<file path="src/rtl/thermo_onehot_decoder_pkg.sv">
// Shared types and helpers for the serial
// thermometer / one-hot decoder.
package thermo_onehot_pkg;

  typedef enum logic [1:0] {
    IDLE = 2'd0,
    SCAN = 2'd1,
    DONE = 2'd2
  } state_e;

  localparam logic MODE_THERMO = 1'b0;
  localparam logic MODE_ONEHOT = 1'b1;

  // Smallest output width able to hold 0..code_w.
  function automatic int min_bin_w(input int code_w);
    return $clog2(code_w + 1);
  endfunction

endpackage

</file>
<file path="src/rtl/thermo_onehot_decoder_if.sv">
// Producer-side and consumer-side handshakes
// of the decoder, bundled in one interface.
interface thermo_onehot_decoder_if #(
  parameter int CODE_W = 16,
  parameter int BIN_W  = 5
);
  logic              in_valid;
  logic              in_ready;
  logic              in_mode;
  logic [CODE_W-1:0] in_code;
  logic              out_valid;
  logic              out_ready;
  logic [BIN_W-1:0]  out_bin;
  logic              out_err;

  modport master (
    output in_valid, in_mode, in_code,
    output out_ready,
    input  in_ready,
    input  out_valid, out_bin, out_err
  );

  modport slave (
    input  in_valid, in_mode, in_code,
    input  out_ready,
    output in_ready,
    output out_valid, out_bin, out_err
  );
endinterface

</file>
<file path="src/rtl/thermo_onehot_decoder_code_scan_step.sv">
// One bit of the scan: folds the current code
// bit into the running value and legality flags.
module code_scan_step
  import thermo_onehot_pkg::*;
#(
  parameter int BIN_W = 5
) (
  input  logic             bit_i,
  input  logic             mode_i,
  input  logic [BIN_W-1:0] idx_i,
  input  logic [BIN_W-1:0] val_i,
  input  logic             seen_zero_i,
  input  logic             seen_one_i,
  input  logic             err_i,
  output logic [BIN_W-1:0] val_o,
  output logic             seen_zero_o,
  output logic             seen_one_o,
  output logic             err_o
);

  // Value and flags after consuming bit_i.
  always_comb begin
    val_o       = val_i;
    seen_zero_o = seen_zero_i;
    seen_one_o  = seen_one_i;
    err_o       = err_i;
    if (!bit_i) begin
      seen_zero_o = 1'b1;
    end else begin
      seen_one_o = 1'b1;
      if (mode_i == MODE_THERMO) begin
        val_o = val_i + BIN_W'(1);
        if (seen_zero_i) err_o = 1'b1;
      end else begin
        val_o = idx_i + BIN_W'(1);
        if (seen_one_i) err_o = 1'b1;
      end
    end
  end

endmodule

</file>
<file path="src/rtl/thermo_onehot_decoder.sv">
// Serial decoder: one code bit per clock,
// valid/ready on both sides.
module thermo_onehot_decoder
  import thermo_onehot_pkg::*;
#(
  parameter int CODE_W = 16,
  parameter int BIN_W  = 5
) (
  input logic clk,
  input logic rst_n,
  thermo_onehot_decoder_if.slave bus
);

  if (CODE_W < 2) begin : g_bad_code_w
    $error("CODE_W must be at least 2");
  end
  if (BIN_W < min_bin_w(CODE_W)) begin : g_bad_bin_w
    $error("BIN_W too narrow for CODE_W");
  end

  localparam logic [BIN_W-1:0] LAST =
    BIN_W'(CODE_W);

  state_e state_q, state_d;
  logic [CODE_W-1:0] shreg_q, shreg_d;
  logic mode_q, mode_d;
  logic [BIN_W-1:0] idx_q, idx_d;
  logic [BIN_W-1:0] val_q, val_d;
  logic sz_q, sz_d;
  logic so_q, so_d;
  logic err_q, err_d;

  logic [BIN_W-1:0] st_val;
  logic st_sz, st_so, st_err;

  code_scan_step #(.BIN_W(BIN_W)) u_step (
    .bit_i       (shreg_q[0]),
    .mode_i      (mode_q),
    .idx_i       (idx_q),
    .val_i       (val_q),
    .seen_zero_i (sz_q),
    .seen_one_i  (so_q),
    .err_i       (err_q),
    .val_o       (st_val),
    .seen_zero_o (st_sz),
    .seen_one_o  (st_so),
    .err_o       (st_err)
  );

  // Next-state: capture, scan bits, hold result.
  always_comb begin
    state_d = state_q;
    shreg_d = shreg_q;
    mode_d  = mode_q;
    idx_d   = idx_q;
    val_d   = val_q;
    sz_d    = sz_q;
    so_d    = so_q;
    err_d   = err_q;
    unique case (1'b1)
      state_q == IDLE: begin
        if (bus.in_valid) begin
          shreg_d = bus.in_code;
          mode_d  = bus.in_mode;
          idx_d   = '0;
          val_d   = '0;
          sz_d    = 1'b0;
          so_d    = 1'b0;
          err_d   = 1'b0;
          state_d = SCAN;
        end
      end
      state_q == SCAN: begin
        if (idx_q == LAST) begin
          state_d = DONE;
        end else begin
          shreg_d = shreg_q >> 1;
          idx_d   = idx_q + BIN_W'(1);
          val_d   = st_val;
          sz_d    = st_sz;
          so_d    = st_so;
          err_d   = st_err;
        end
      end
      state_q == DONE: begin
        if (bus.out_ready) state_d = IDLE;
      end
      default: state_d = IDLE;
    endcase
  end

  // State and datapath registers.
  always_ff @(posedge clk or negedge rst_n) begin
    if (!rst_n) begin
      state_q <= IDLE;
      shreg_q <= '0;
      mode_q  <= 1'b0;
      idx_q   <= '0;
      val_q   <= '0;
      sz_q    <= 1'b0;
      so_q    <= 1'b0;
      err_q   <= 1'b0;
    end else begin
      state_q <= state_d;
      shreg_q <= shreg_d;
      mode_q  <= mode_d;
      idx_q   <= idx_d;
      val_q   <= val_d;
      sz_q    <= sz_d;
      so_q    <= so_d;
      err_q   <= err_d;
    end
  end

  assign bus.in_ready  = (state_q == IDLE);
  assign bus.out_valid = (state_q == DONE);
  assign bus.out_err   = (state_q == DONE) && err_q;
  assign bus.out_bin   =
    (state_q == DONE && !err_q) ? val_q : '0;

endmodule

</file>
<file path="src/flat_wrapper.sv">
// flat-port wrapper written by rule: the top's interface ports become plain ports
module thermo_onehot_decoder_flat import thermo_onehot_pkg::*;
#(
  parameter int CODE_W = 16,
  parameter int BIN_W  = 5
)
  (clk, rst_n, bus_in_valid, bus_in_mode, bus_in_code, bus_out_ready, bus_in_ready, bus_out_valid, bus_out_bin, bus_out_err);
  thermo_onehot_decoder_if #(.CODE_W(CODE_W), .BIN_W(BIN_W)) bus_i ();
  input logic clk;
  input logic rst_n;
  input wire logic [$bits(bus_i.in_valid)-1:0] bus_in_valid;
  input wire logic [$bits(bus_i.in_mode)-1:0] bus_in_mode;
  input wire logic [$bits(bus_i.in_code)-1:0] bus_in_code;
  input wire logic [$bits(bus_i.out_ready)-1:0] bus_out_ready;
  output wire logic [$bits(bus_i.in_ready)-1:0] bus_in_ready;
  output wire logic [$bits(bus_i.out_valid)-1:0] bus_out_valid;
  output wire logic [$bits(bus_i.out_bin)-1:0] bus_out_bin;
  output wire logic [$bits(bus_i.out_err)-1:0] bus_out_err;
  assign bus_i.in_valid = bus_in_valid;
  assign bus_i.in_mode = bus_in_mode;
  assign bus_i.in_code = bus_in_code;
  assign bus_i.out_ready = bus_out_ready;
  assign bus_in_ready = bus_i.in_ready;
  assign bus_out_valid = bus_i.out_valid;
  assign bus_out_bin = bus_i.out_bin;
  assign bus_out_err = bus_i.out_err;
  thermo_onehot_decoder #(.CODE_W(CODE_W), .BIN_W(BIN_W)) u_core (.clk(clk), .rst_n(rst_n), .bus(bus_i));
endmodule
</file>
<file path="config.mk">
export PLATFORM = asap7
export DESIGN_NAME = thermo_onehot_decoder_flat
export DESIGN_NICKNAME = d
export VERILOG_FILES = /design/src/rtl/thermo_onehot_decoder_pkg.sv /design/src/rtl/thermo_onehot_decoder_if.sv /design/src/rtl/thermo_onehot_decoder_code_scan_step.sv /design/src/rtl/thermo_onehot_decoder.sv /design/src/flat_wrapper.sv
export SDC_FILE = /design/constraint.sdc
export NUM_CORES = 1
export LEC_CHECK = 0
export BUFFER_PORTS_ARGS = -buffer_cell BUFx2_ASAP7_75t_R
export CAP_MARGIN = 25
export CELL_PAD_IN_SITES_DETAIL_PLACEMENT = 1
export CELL_PAD_IN_SITES_GLOBAL_PLACEMENT = 1
export CORE_MARGIN = 1.5
export CORE_UTILIZATION = 42
export CORNER = WC
export DETAILED_ROUTE_END_ITERATION = 8
export GPL_TIMING_DRIVEN = 1
export HOLD_SLACK_MARGIN = 10.0
export PLACE_DENSITY = 0.8
export SLEW_MARGIN = 20
export SYNTH_ARGS = -nofsm -noshare
export SYNTH_HDL_FRONTEND = slang
export SYNTH_SLANG_ARGS = --single-unit
</file>
<file path="constraint.sdc">
# times in ps, capacitances in fF
create_clock -name clk -period 420 [get_ports clk]
set_input_delay 42 -clock clk [delete_from_list [all_inputs] [get_ports clk]]
set_output_delay 42 -clock clk [all_outputs]
set_load 5 [all_outputs]
</file>
==> run metrics, run 1 <==
vias per cell=5.99; port bufs=28; critical path depth in cells=7; area grow syn2layout=27.3%; clock root cell=BUFx2; Yosys top cell area share=47.7%; relative slew slack=about a third; post-place setup slack=roughly 21 ps; fin crit share=96.2%; hold_ws=approximately 14 ps; Routed WL=501 um; max frequency=2.47 GHz; Worst Setup SP=u_core.idx_q[3]; antenna fix cells=0; placed cells=281; leakage power=300 nW; post-route setup slack=15.9 ps; Final nets=roughly 270; Starting Density=a little over two fifths; count leader, synth=DFFASRHQNx1; CTS tree=done; Gate Count Post-Synth=165; RSZ-0062 raised after global routing=false; H-tree levels=2; worst reg2reg path depth=7; CTS sink cnt=32; DR iter-0 viols=34; CP arrival=451 ps; Crit Path Class=reg2reg; post-synthesis cell type count=28; row cnt=28; worst hold-check path type=in2reg; worst path bufs/invs=2; Worst EP required=~470 ps; pwr dens=roughly 13000 nW/um^2; Post-DP HPWL=383 um; CTS buffer count=5; register area share after synthesis=a little under half; reg2reg start=u_core.idx_q[3]; Die Wd=10.8 um; Wirelength per Cell=1.64 um; Core Area=58.4 um^2; Slew @ Worst Pin=211 ps; Total Power=0.000418 W; Worst Setup EP=u_core.shreg_q[5]; Finished Layout Cells=~310; synth top area cells=DFFASRHQNx1 48%, OAI22x1 9.8%, NAND2x1 4.1%; pin count of the biggest net entering global routing=33; vias in the first global route=between 1500 and 2000; slowest CP cell=DFFASRHQNx1; gpl congestion=slightly above 0.5; flop2flop setup slack=16 ps; gr ovfl total=0; Antenna Violating Nets Remaining=0; layout cell share with drive strength beyond 1=41.0%; Setup violations, final=0; drt drc=0; I/O pin count=29; capturing point of the worst reg2reg path=u_core.shreg_q[5]; clock skew=around 7 ps; Worst Setup End Kind=flop; outcome=finished clean; Main synth FF type=DFFASRHQNx1; slowest stage delay, CP=101 ps; filler instances=approximately 420; Max FO, Critical Path=19; Max Cap Viol=0; Tmin final=404 ps; yosys warns=1; Crit path max-delay family=simple AND/OR/NAND/NOR gates; Hold Violations, Final=0; Mapped Area=25.4 um^2; Clock Latency Late Sink=75 ps; Post-synth ARST share=100%; Synth Area per Inst=0.154 um^2; Total GRT Usage=5.60%; first-pass detailed-route iteration total=2; cell chain of the critical path=INVx1 > OR4x1 > NAND2x1 > AND2x4 > INVx5 > OA211x2 > AOI21x1; Max Slew Vio Count=0; Synth area leader=DFFASRHQNx1; Clock Pin Slew Worst Setup and Hold Paths=approximately 49 ps; crit start category=flop; number of synthesized register bits=32; Max Buffers Root-to-Sink=2; global-route wire length before repair=~820 um; peak supply drop=2980 uV; Synth top cells by count=32 x DFFASRHQNx1, 17 x OAI22x1, 13 x INVx1, 12 x BUFx2, 12 x NAND2x1; total number of vias=1826; Die Footprint=between 100 and 150 um^2; die height=10.8 um
[what timing repair did]
action / in CTS / in global routing
gates resized for setup: 0 / 4
setup buffers: 1 / 0
hold buffers: 13 / 2
hold endpoints to repair: 43 / 2
endpoints found under the setup margin: 5 / 6
[cells by family (layout without fill, tap and decap cells)]
logic type	Yosys count	count (layout)	share of synthesized area (%)
buf+inv	29	82	7.63
xor+xnor	4	4	2.52
flops	32	32	47.7
compound gates	60	60	28.0
simple gates	39	39	13.9
other cells	1	32	0.172
[sequential cells by signal (all words and copies together) (netlist names)]
signal          flops
u_core.shreg_q     16
u_core.idx_q        5
u_core.val_q        5
u_core.state_q      2
u_core.err_q        1
u_core.mode_q       1
u_core.so_q         1
u_core.sz_q         1
[worst min path at each step]
stage / endpoint / from / slack (ps) / cells past startpoint
final: u_core.shreg_q[7] / bus_in_code[7] / 14 / 3
after global routing: u_core.shreg_q[8] / bus_in_code[8] / 12 / 3
after CTS: u_core.shreg_q[7] / bus_in_code[7] / 12 / 3
after detailed placement: u_core.shreg_q[7] / bus_in_code[7] / 79 / 2
after global placement: u_core.shreg_q[8] / bus_in_code[8] / 78 / 2
after floorplan: u_core.err_q / rst_n / 14 / 0
[power breakdown]
group	internal, W	total, W	switching (W)
clock network	0.0000228	0.0000464	0.0000236
logic	0.000111	0.000231	0.000119
registers	0.000115	0.000141	0.0000257
total	0.000249	0.000418	0.000169
[routing by layer]
metal | wire [um] | global-route usage [%]
M7 | 0 | 0
M4 | 31 | 2.16
M2 | 188 | 11.2
M6 | 0 | 0
M3 | 261 | 12.1
M5 | 20 | 1.72
[metrics by stage]
| stage | instance area (um^2) | utilization [%] | setup TNS [ps] |
|---|---|---|---|
| after global placement | 30.3 | 51.9 | 0 |
| after floorplan | 26.8 | - | -20.4 |
| final | 32.3 | 55.4 | 0 |
| after CTS | 32.1 | 55.0 | 0 |
| after detailed placement | 30.3 | 51.9 | 0 |
| after global routing | 32.3 | 55.4 | 0 |
[area by class of cell]
type,instances,area (um^2),share of cell area [%]
sequential,32,12.1,37.5
multi-input combinational,103,11.3,35.0
timing repair buffer,59,4.33,13.4
tap,56,1.63,5.05
tie,32,1.40,4.33
inverter,15,0.744,2.30
clock buffer,7,0.714,2.21
clock inverter,1,0.0729,0.225
[cell usage in the layout, fill, tap and decap left out, types with 2 or more instances in the layout]
master        n
OR3x1         4
DFFASRHQNx1  32
BUFx3         2
NAND2x1      12
OAI21x1       4
BUFx8         2
TIEHIx1      32
AOI21x1       6
BUFx2        62
AO21x1        8
OAI22x1      17
XNOR2x2       4
INVx2         2
AO21x2        6
OA211x2       7
AND2x2        5
NOR2x1        7
AND3x1        4
OR4x1         3
AO32x1        3
INVx1        12
OA21x2        7
[tightest hold or removal path: cells and delay by family]
family / cells / cell delay [ps]
compound gates: 1 / 30
buf+inv: 2 / 49
Note: power is estimated with default switching activity, not from simulation.
==> run 2, diff against run 1 <==
CELL_PAD_IN_SITES_DETAIL_PLACEMENT = unset   (was 1)
CELL_PAD_IN_SITES_GLOBAL_PLACEMENT = unset   (was 1)
CORE_UTILIZATION = 51   (was 42)
TNS_END_PERCENT = 50   (was unset)
==> run 2 against run 1 <==
  * Sequential share of layout area shrank 0.10 points
  * Fmax up 0.98%
  * Combinational power barely moved
  * First-iteration DRC count rose by 35%
  * Global-route usage is 0.11 points higher
  * Clock skew is 0.61 ps lower
  * Non-clock buffer count increased by 2
  * Worst hold slack better by 3.2 ps
  * Via count rose by 1.9%
  * Register-to-register slack improved by 4 ps
  * Wire length is 9.0% lower
  * Die area is 13% lower
  * Critical path type is now reg2out
  * Critical endpoint is now bus_out_bin[3]
  * Highest routed layer unchanged
==> run metrics, run 2 (synthesis results as in run 1) <==
leakage power=303 nW (+1.1%); Crit Path Class=reg2out; Die Wd=10.1 um (-6.7%); Tmin final=400 ps (-3.94 ps); max reg flops=16 (unchanged); Post-DP HPWL=339 um (-11%); Clock Pin Slew Worst Setup and Hold Paths=46 ps (-3 ps); global-route wire length before repair=751 um (-8.4%); setup_tns=0 ps (unchanged); slowest CP cell=DFFASRHQNx1; Max FO, Critical Path=5 (-14); Starting Density=53.6% (+10 points); slowest stage delay, CP=101 ps (about the same); Largest regs=u_core.shreg_q (16), u_core.idx_q (5), u_core.val_q (5); CTS tree=done; area grow syn2layout=27.6%; CTS buffer count=5 (unchanged); CP arrival=358 ps (-92 ps); I/O pin count=29 (unchanged); Clock Latency Late Sink=76 ps (about the same); most frequent cells in the layout=66 x BUFx2, 32 x DFFASRHQNx1, 32 x TIEHIx1, 17 x OAI22x1, 13 x INVx1; worst reg2reg path depth=7 (unchanged); max frequency=2.50 GHz (+0.98%); filler instances=256 (-40%); Antenna Violating Nets Remaining=0 (unchanged); Max Buffers Root-to-Sink=2 (unchanged); DR iter-0 viols=46 (+35%); drt drc=0 (unchanged); Worst Setup End Kind=primary output; Worst EP required=378 ps (-89 ps); first-pass detailed-route iteration total=2 (unchanged); Setup violations, final=0 (unchanged); vias in the first global route=1738 (-3.2%); CTS sink cnt=32 (unchanged); row cnt=25 (-11%); Total GRT Usage=5.71% (+0.11 points); clock root cell=BUFx2; gr ovfl total=0 (unchanged); gpl congestion=0.531 (+2.2%); Routed WL=456 um (-9.0%); H-tree levels=2 (unchanged); Core Area=47.4 um^2 (-19%); vias per cell=6.18 (+3.3%); RSZ-0062 raised after global routing=false; pin count of the biggest net entering global routing=33 (unchanged); antenna fix cells=0 (unchanged); Hold Violations, Final=0 (unchanged); peak supply drop=3600 uV (+21%); outcome=finished clean; Slew @ Worst Pin=217 ps (+6.19 ps); Max Slew Vio Count=0 (unchanged); Cell Area, Placed=30.2 um^2 (-0.58%); Total Power=0.000425 W (+1.8%); relative slew slack=32.1% (-1.9 points); Hold Path Origin=bus_out_ready; reg2reg start=u_core.idx_q[0]; worst path bufs/invs=2 (unchanged); Design Area, Final=32.4 um^2 (+0.27%); critical path depth in cells=4 (-3); post-route setup slack=19.9 ps (+3.94 ps); register with the most flip-flops=u_core.shreg_q; clock skew=6.40 ps (-0.613 ps); post-place setup slack=27.6 ps (+6.79 ps); Top cell by count, worst path=BUFx2; Max Cap Viol=0 (unchanged); Hold Path Stages=4 (+1); Die Footprint=101 um^2 (-13%); pwr dens=13100 nW/um^2 (+1.5%); Worst Setup SP=u_core.state_q[1]; port bufs=28 (unchanged); Wirelength per Cell=1.51 um (-7.8%); layout cell share with drive strength beyond 1=41.0% (+0.072 points); crit start category=flop; die height=10.1 um (-6.7%); fin crit share=95.3% (-0.94 points); cell chain of the critical path=BUFx2 > OR3x2 > NOR2x1 > BUFx2; Final nets=271 (+0.74%); Crit path max-delay family=flip-flops; worst hold-check path type=in2reg; leading cell type in the layout, fill and taps excluded=BUFx2; total number of vias=1861 (+1.9%)
run 2: where the power goes:
group	switching [W]	internal, W	total (W)
sequential	0.0000262	0.000115	0.000141
clock	0.0000241	0.0000313	0.0000554
combinational	0.000117	0.000111	0.000229
run 2: worst min-delay path, stage by stage:
cell,delay (ps)
BUFx2,19
BUFx2,23
INVx1,8
AO22x1,30
run 2: cell type report:
class | instances | area, um^2 | share of cell area, %
sequential | 32 | 12.1 | 37.4
multi-input combinational | 103 | 11.3 | 34.9
timing repair buffer | 61 | 4.45 | 13.7
tap | 50 | 1.46 | 4.50
tie | 32 | 1.40 | 4.32
clock buffer | 8 | 0.948 | 2.92
inverter | 15 | 0.729 | 2.25
run 2: metrics by stage:
step                std cells  util [%]  hold slack (ps)
floorplan                 196         -             13.8
global placement          275      63.6             78.1
detailed placement        275      63.6             78.7
CTS                       297      67.8             12.3
global route              301      68.4             14.3
finish                    301      68.4             17.6
run 2: routing by layer:
layer | up-vias | wire length, um | GRT usage, %
M1 | 712 | - | -
M2 | 1036 | 165 | 11.6
M5 | 0 | 20 | 2.29
M7 | - | 0 | 0
M4 | 21 | 37 | 2.46
M3 | 92 | 233 | 11.5
M6 | 0 | 0 | 0
run 2: path summary, 6_finish.rpt:
kind | endpoint | slack [ps]
worst max-delay path | bus_out_bin[3] | 20
worst min-delay path | u_core.state_q[1] | 18
worst max register to register | u_core.shreg_q[2] | 20
worst min register to register | u_core.shreg_q[1] | 83
max in group asynchronous | u_core.idx_q[2] | 343
min in group asynchronous | u_core.err_q | 19
run 2: repair_timing:
item / 4_1_cts / 5_1_grt
cloned: 0 / 0
hold buffers: 13 / 4
endpoints found under the hold margin: 43 / 4
pin swaps: 0 / 0
setup endpoints to repair: 5 / 5
resized for setup: 0 / 1
setup buffers: 1 / 0
==> run 3, diff against run 2 <==
CELL_PAD_IN_SITES_DETAIL_PLACEMENT = 1   (was unset)
CELL_PAD_IN_SITES_GLOBAL_PLACEMENT = 1   (was unset)
CORE_UTILIZATION = 42   (was 51)
==> run 3 against run 2 <==
  * Critical path depth grew 3
  * Worst hold slack lost 3.8 ps
  * Critical path type is now reg2reg
  * Largest cell class unchanged
  * Register-to-register slack lost 9 ps
  * Non-clock buffer count shrank 3
  * Fmax shrank 2.0%
==> run metrics, run 3 (synthesis results as in run 1) <==
M4 Use GR=2.59% (+0.13 points); die height=10.8 um (+7.2%); Int Pwr=0.000257 W (-0.13%); Max FO, Critical Path=19 (+14); CTS buffer count=5 (unchanged); Max Cap Viol=0 (unchanged); gpl congestion=0.534 (+0.58%); sw power=0.000170 W (+1.4%); register with the most flip-flops=u_core.shreg_q; Final nets=268 (-1.1%); global-route wire length before repair=876 um (+17%); Clock Latency Late Sink=76 ps (about the same); Largest regs=u_core.shreg_q (16), u_core.idx_q (5), u_core.val_q (5); DR iter-0 viols=59 (+28%); Total Power=0.000427 W (+0.49%); flop2flop setup slack=12 ps (-9 ps); vias in the first global route=1820 (+4.7%); Worst Setup End Kind=flop; H-tree levels=2 (unchanged); drt drc=0 (unchanged); grt M3 use=12.7% (+1.2 points); setup_tns=0 ps (unchanged); capturing point of the worst reg2reg path=u_core.shreg_q[4]; pwr dens=13200 nW/um^2 (+0.62%); Setup violations, final=0 (unchanged); relative slew slack=34.1% (+2.0 points); peak supply drop=3770 uV (+4.6%); port bufs=28 (unchanged); pin count of the biggest net entering global routing=33 (unchanged); Sw Share=39.8% (+0.37 points); Max Buffers Root-to-Sink=2 (unchanged); row cnt=28 (+12%); Slew @ Worst Pin=211 ps (-6.33 ps); I/O pin count=29 (unchanged); Die Footprint=116 um^2 (+15%); Hold Path Origin=bus_in_code[7]; outcome=finished clean; Worst EP required=469 ps (+91 ps); max reg flops=16 (unchanged); CTS sink cnt=32 (unchanged); Routed WL=523 um (+15%); Hold Path Stages=3 (-1); total number of vias=1891 (+1.6%); Wirelength per Cell=1.72 um (+14%); Total GRT Usage=6.04% (+0.33 points); Finished Layout Cells=304 (+1.0%); Core Util, Final=55.5% (-13 points); CP arrival=457 ps (+99 ps); Core Area=58.4 um^2 (+23%); area grow syn2layout=27.4%; Clock Power Share=13.0% (about the same); vias per cell=6.22 (+0.61%); gr ovfl total=0 (unchanged); Antenna Violating Nets Remaining=0 (unchanged); RSZ-0062 raised after global routing=false; worst hold-check path type=in2reg; GRT busiest layer=M3; routing usage on M2=12.2% (+0.54 points); most frequent cells in the layout=63 x BUFx2, 32 x DFFASRHQNx1, 32 x TIEHIx1, 17 x OAI22x1, 13 x INVx1; reg2reg start=u_core.state_q[1]; leading cell type in the layout, fill and taps excluded=BUFx2; Hold Violations, Final=0 (unchanged); filler instances=431 (+68%); WL M3=276 um (+18%); Clock Pin Slew Worst Setup and Hold Paths=48 ps (+2 ps); first-pass detailed-route iteration total=2 (unchanged); worst reg2reg path depth=7 (unchanged); crit start category=flop; CTS tree=done; WL M4=45 um (+22%); fin crit share=97.2% (+2.0 points); leakage power=300 nW (-0.93%); antenna fix cells=0 (unchanged); Hold EP=u_core.shreg_q[7]; Routed M2 length=185 um (+12%); Tmin final=408 ps (+8.26 ps); Max Slew Vio Count=0 (unchanged); Crit Path Class=reg2reg; clock root cell=BUFx2; Die Wd=10.8 um (+7.2%); Starting Density=43.5% (-10 points); placed cells=281 (+2.2%); layout cell share with drive strength beyond 1=40.3% (-0.71 points); register share of total power=32.7% (-0.5 points); max frequency=2.45 GHz (-2.0%); clock skew=6.75 ps (+0.355 ps); logic gate share of total power=54.3% (+0.5 points); Post-DP HPWL=384 um (+13%)
==> run 3: worst max-delay path by stage <==
stage               cells after the start                  to              start
floorplan                               8  u_core.shreg_q[10]    u_core.idx_q[1]
global placement                        6   u_core.shreg_q[5]  u_core.state_q[1]
detailed placement                      7   u_core.shreg_q[5]    u_core.idx_q[3]
CTS                                     4      bus_out_bin[3]  u_core.state_q[1]
global route                            4      bus_out_bin[0]  u_core.state_q[1]
finish                                  7   u_core.shreg_q[4]  u_core.state_q[1]
==> run 3: through the flow <==
step / worst slack, ps / hold slack (ps) / cell area, um^2
after global placement: 31.2 / 78.1 / 30.3
after floorplan: -2.78 / 13.8 / 26.8
after detailed placement: 22.4 / 79.1 / 30.3
final: 11.6 / 13.9 / 32.4
after global routing: 0.0868 / 10.1 / 32.4
after CTS: 4.61 / 11.8 / 32.3
==> run 3: power by group through the flow <==
stage	Clock, W	Combinational [W]	Sequential, W
after floorplan	0	0.000207	0.000143
after global placement	0	0.000226	0.000141
after detailed placement	0	0.000230	0.000142
after CTS	0.0000562	0.000233	0.000140
after global routing	0.0000579	0.000246	0.000142
final	0.0000555	0.000232	0.000140
==> run 3: per-layer routing <==
layer | up-vias | share of wire [%]
M7 | - | 0
M6 | 0 | 0
M5 | 0 | 3.3
M4 | 21 | 8.6
M3 | 89 | 53
M2 | 1075 | 35
M1 | 706 | -
==> run 3: area by class of cell <==
class                           count  area, um^2  share of cell area (%)
Clock buffer                        8       0.948                    2.93
Multi-Input combinational cell    103        11.3                    34.9
Sequential cell                    32        12.1                    37.5
Tap cell                           56        1.63                    5.04
Timing Repair Buffer               58        4.23                    13.1
Inverter                           15       0.729                    2.25
Tie cell                           32        1.40                    4.32
==> run 3: critical path, cell delays in order, from the launching register on <==
cell         delay (ps)
DFFASRHQNx1         104
BUFx2                46
AND3x1               38
INVx1                40
AND2x4               41
INVx5                23
OA211x2              65
AOI21x1              19
==> run 3: repair_timing <==
item,CTS,global route
endpoints found under the hold margin,43,1
gates resized for setup,0,1
setup endpoints to repair,5,5
setup buffers,1,0
cloned,0,0
hold buffers,13,1
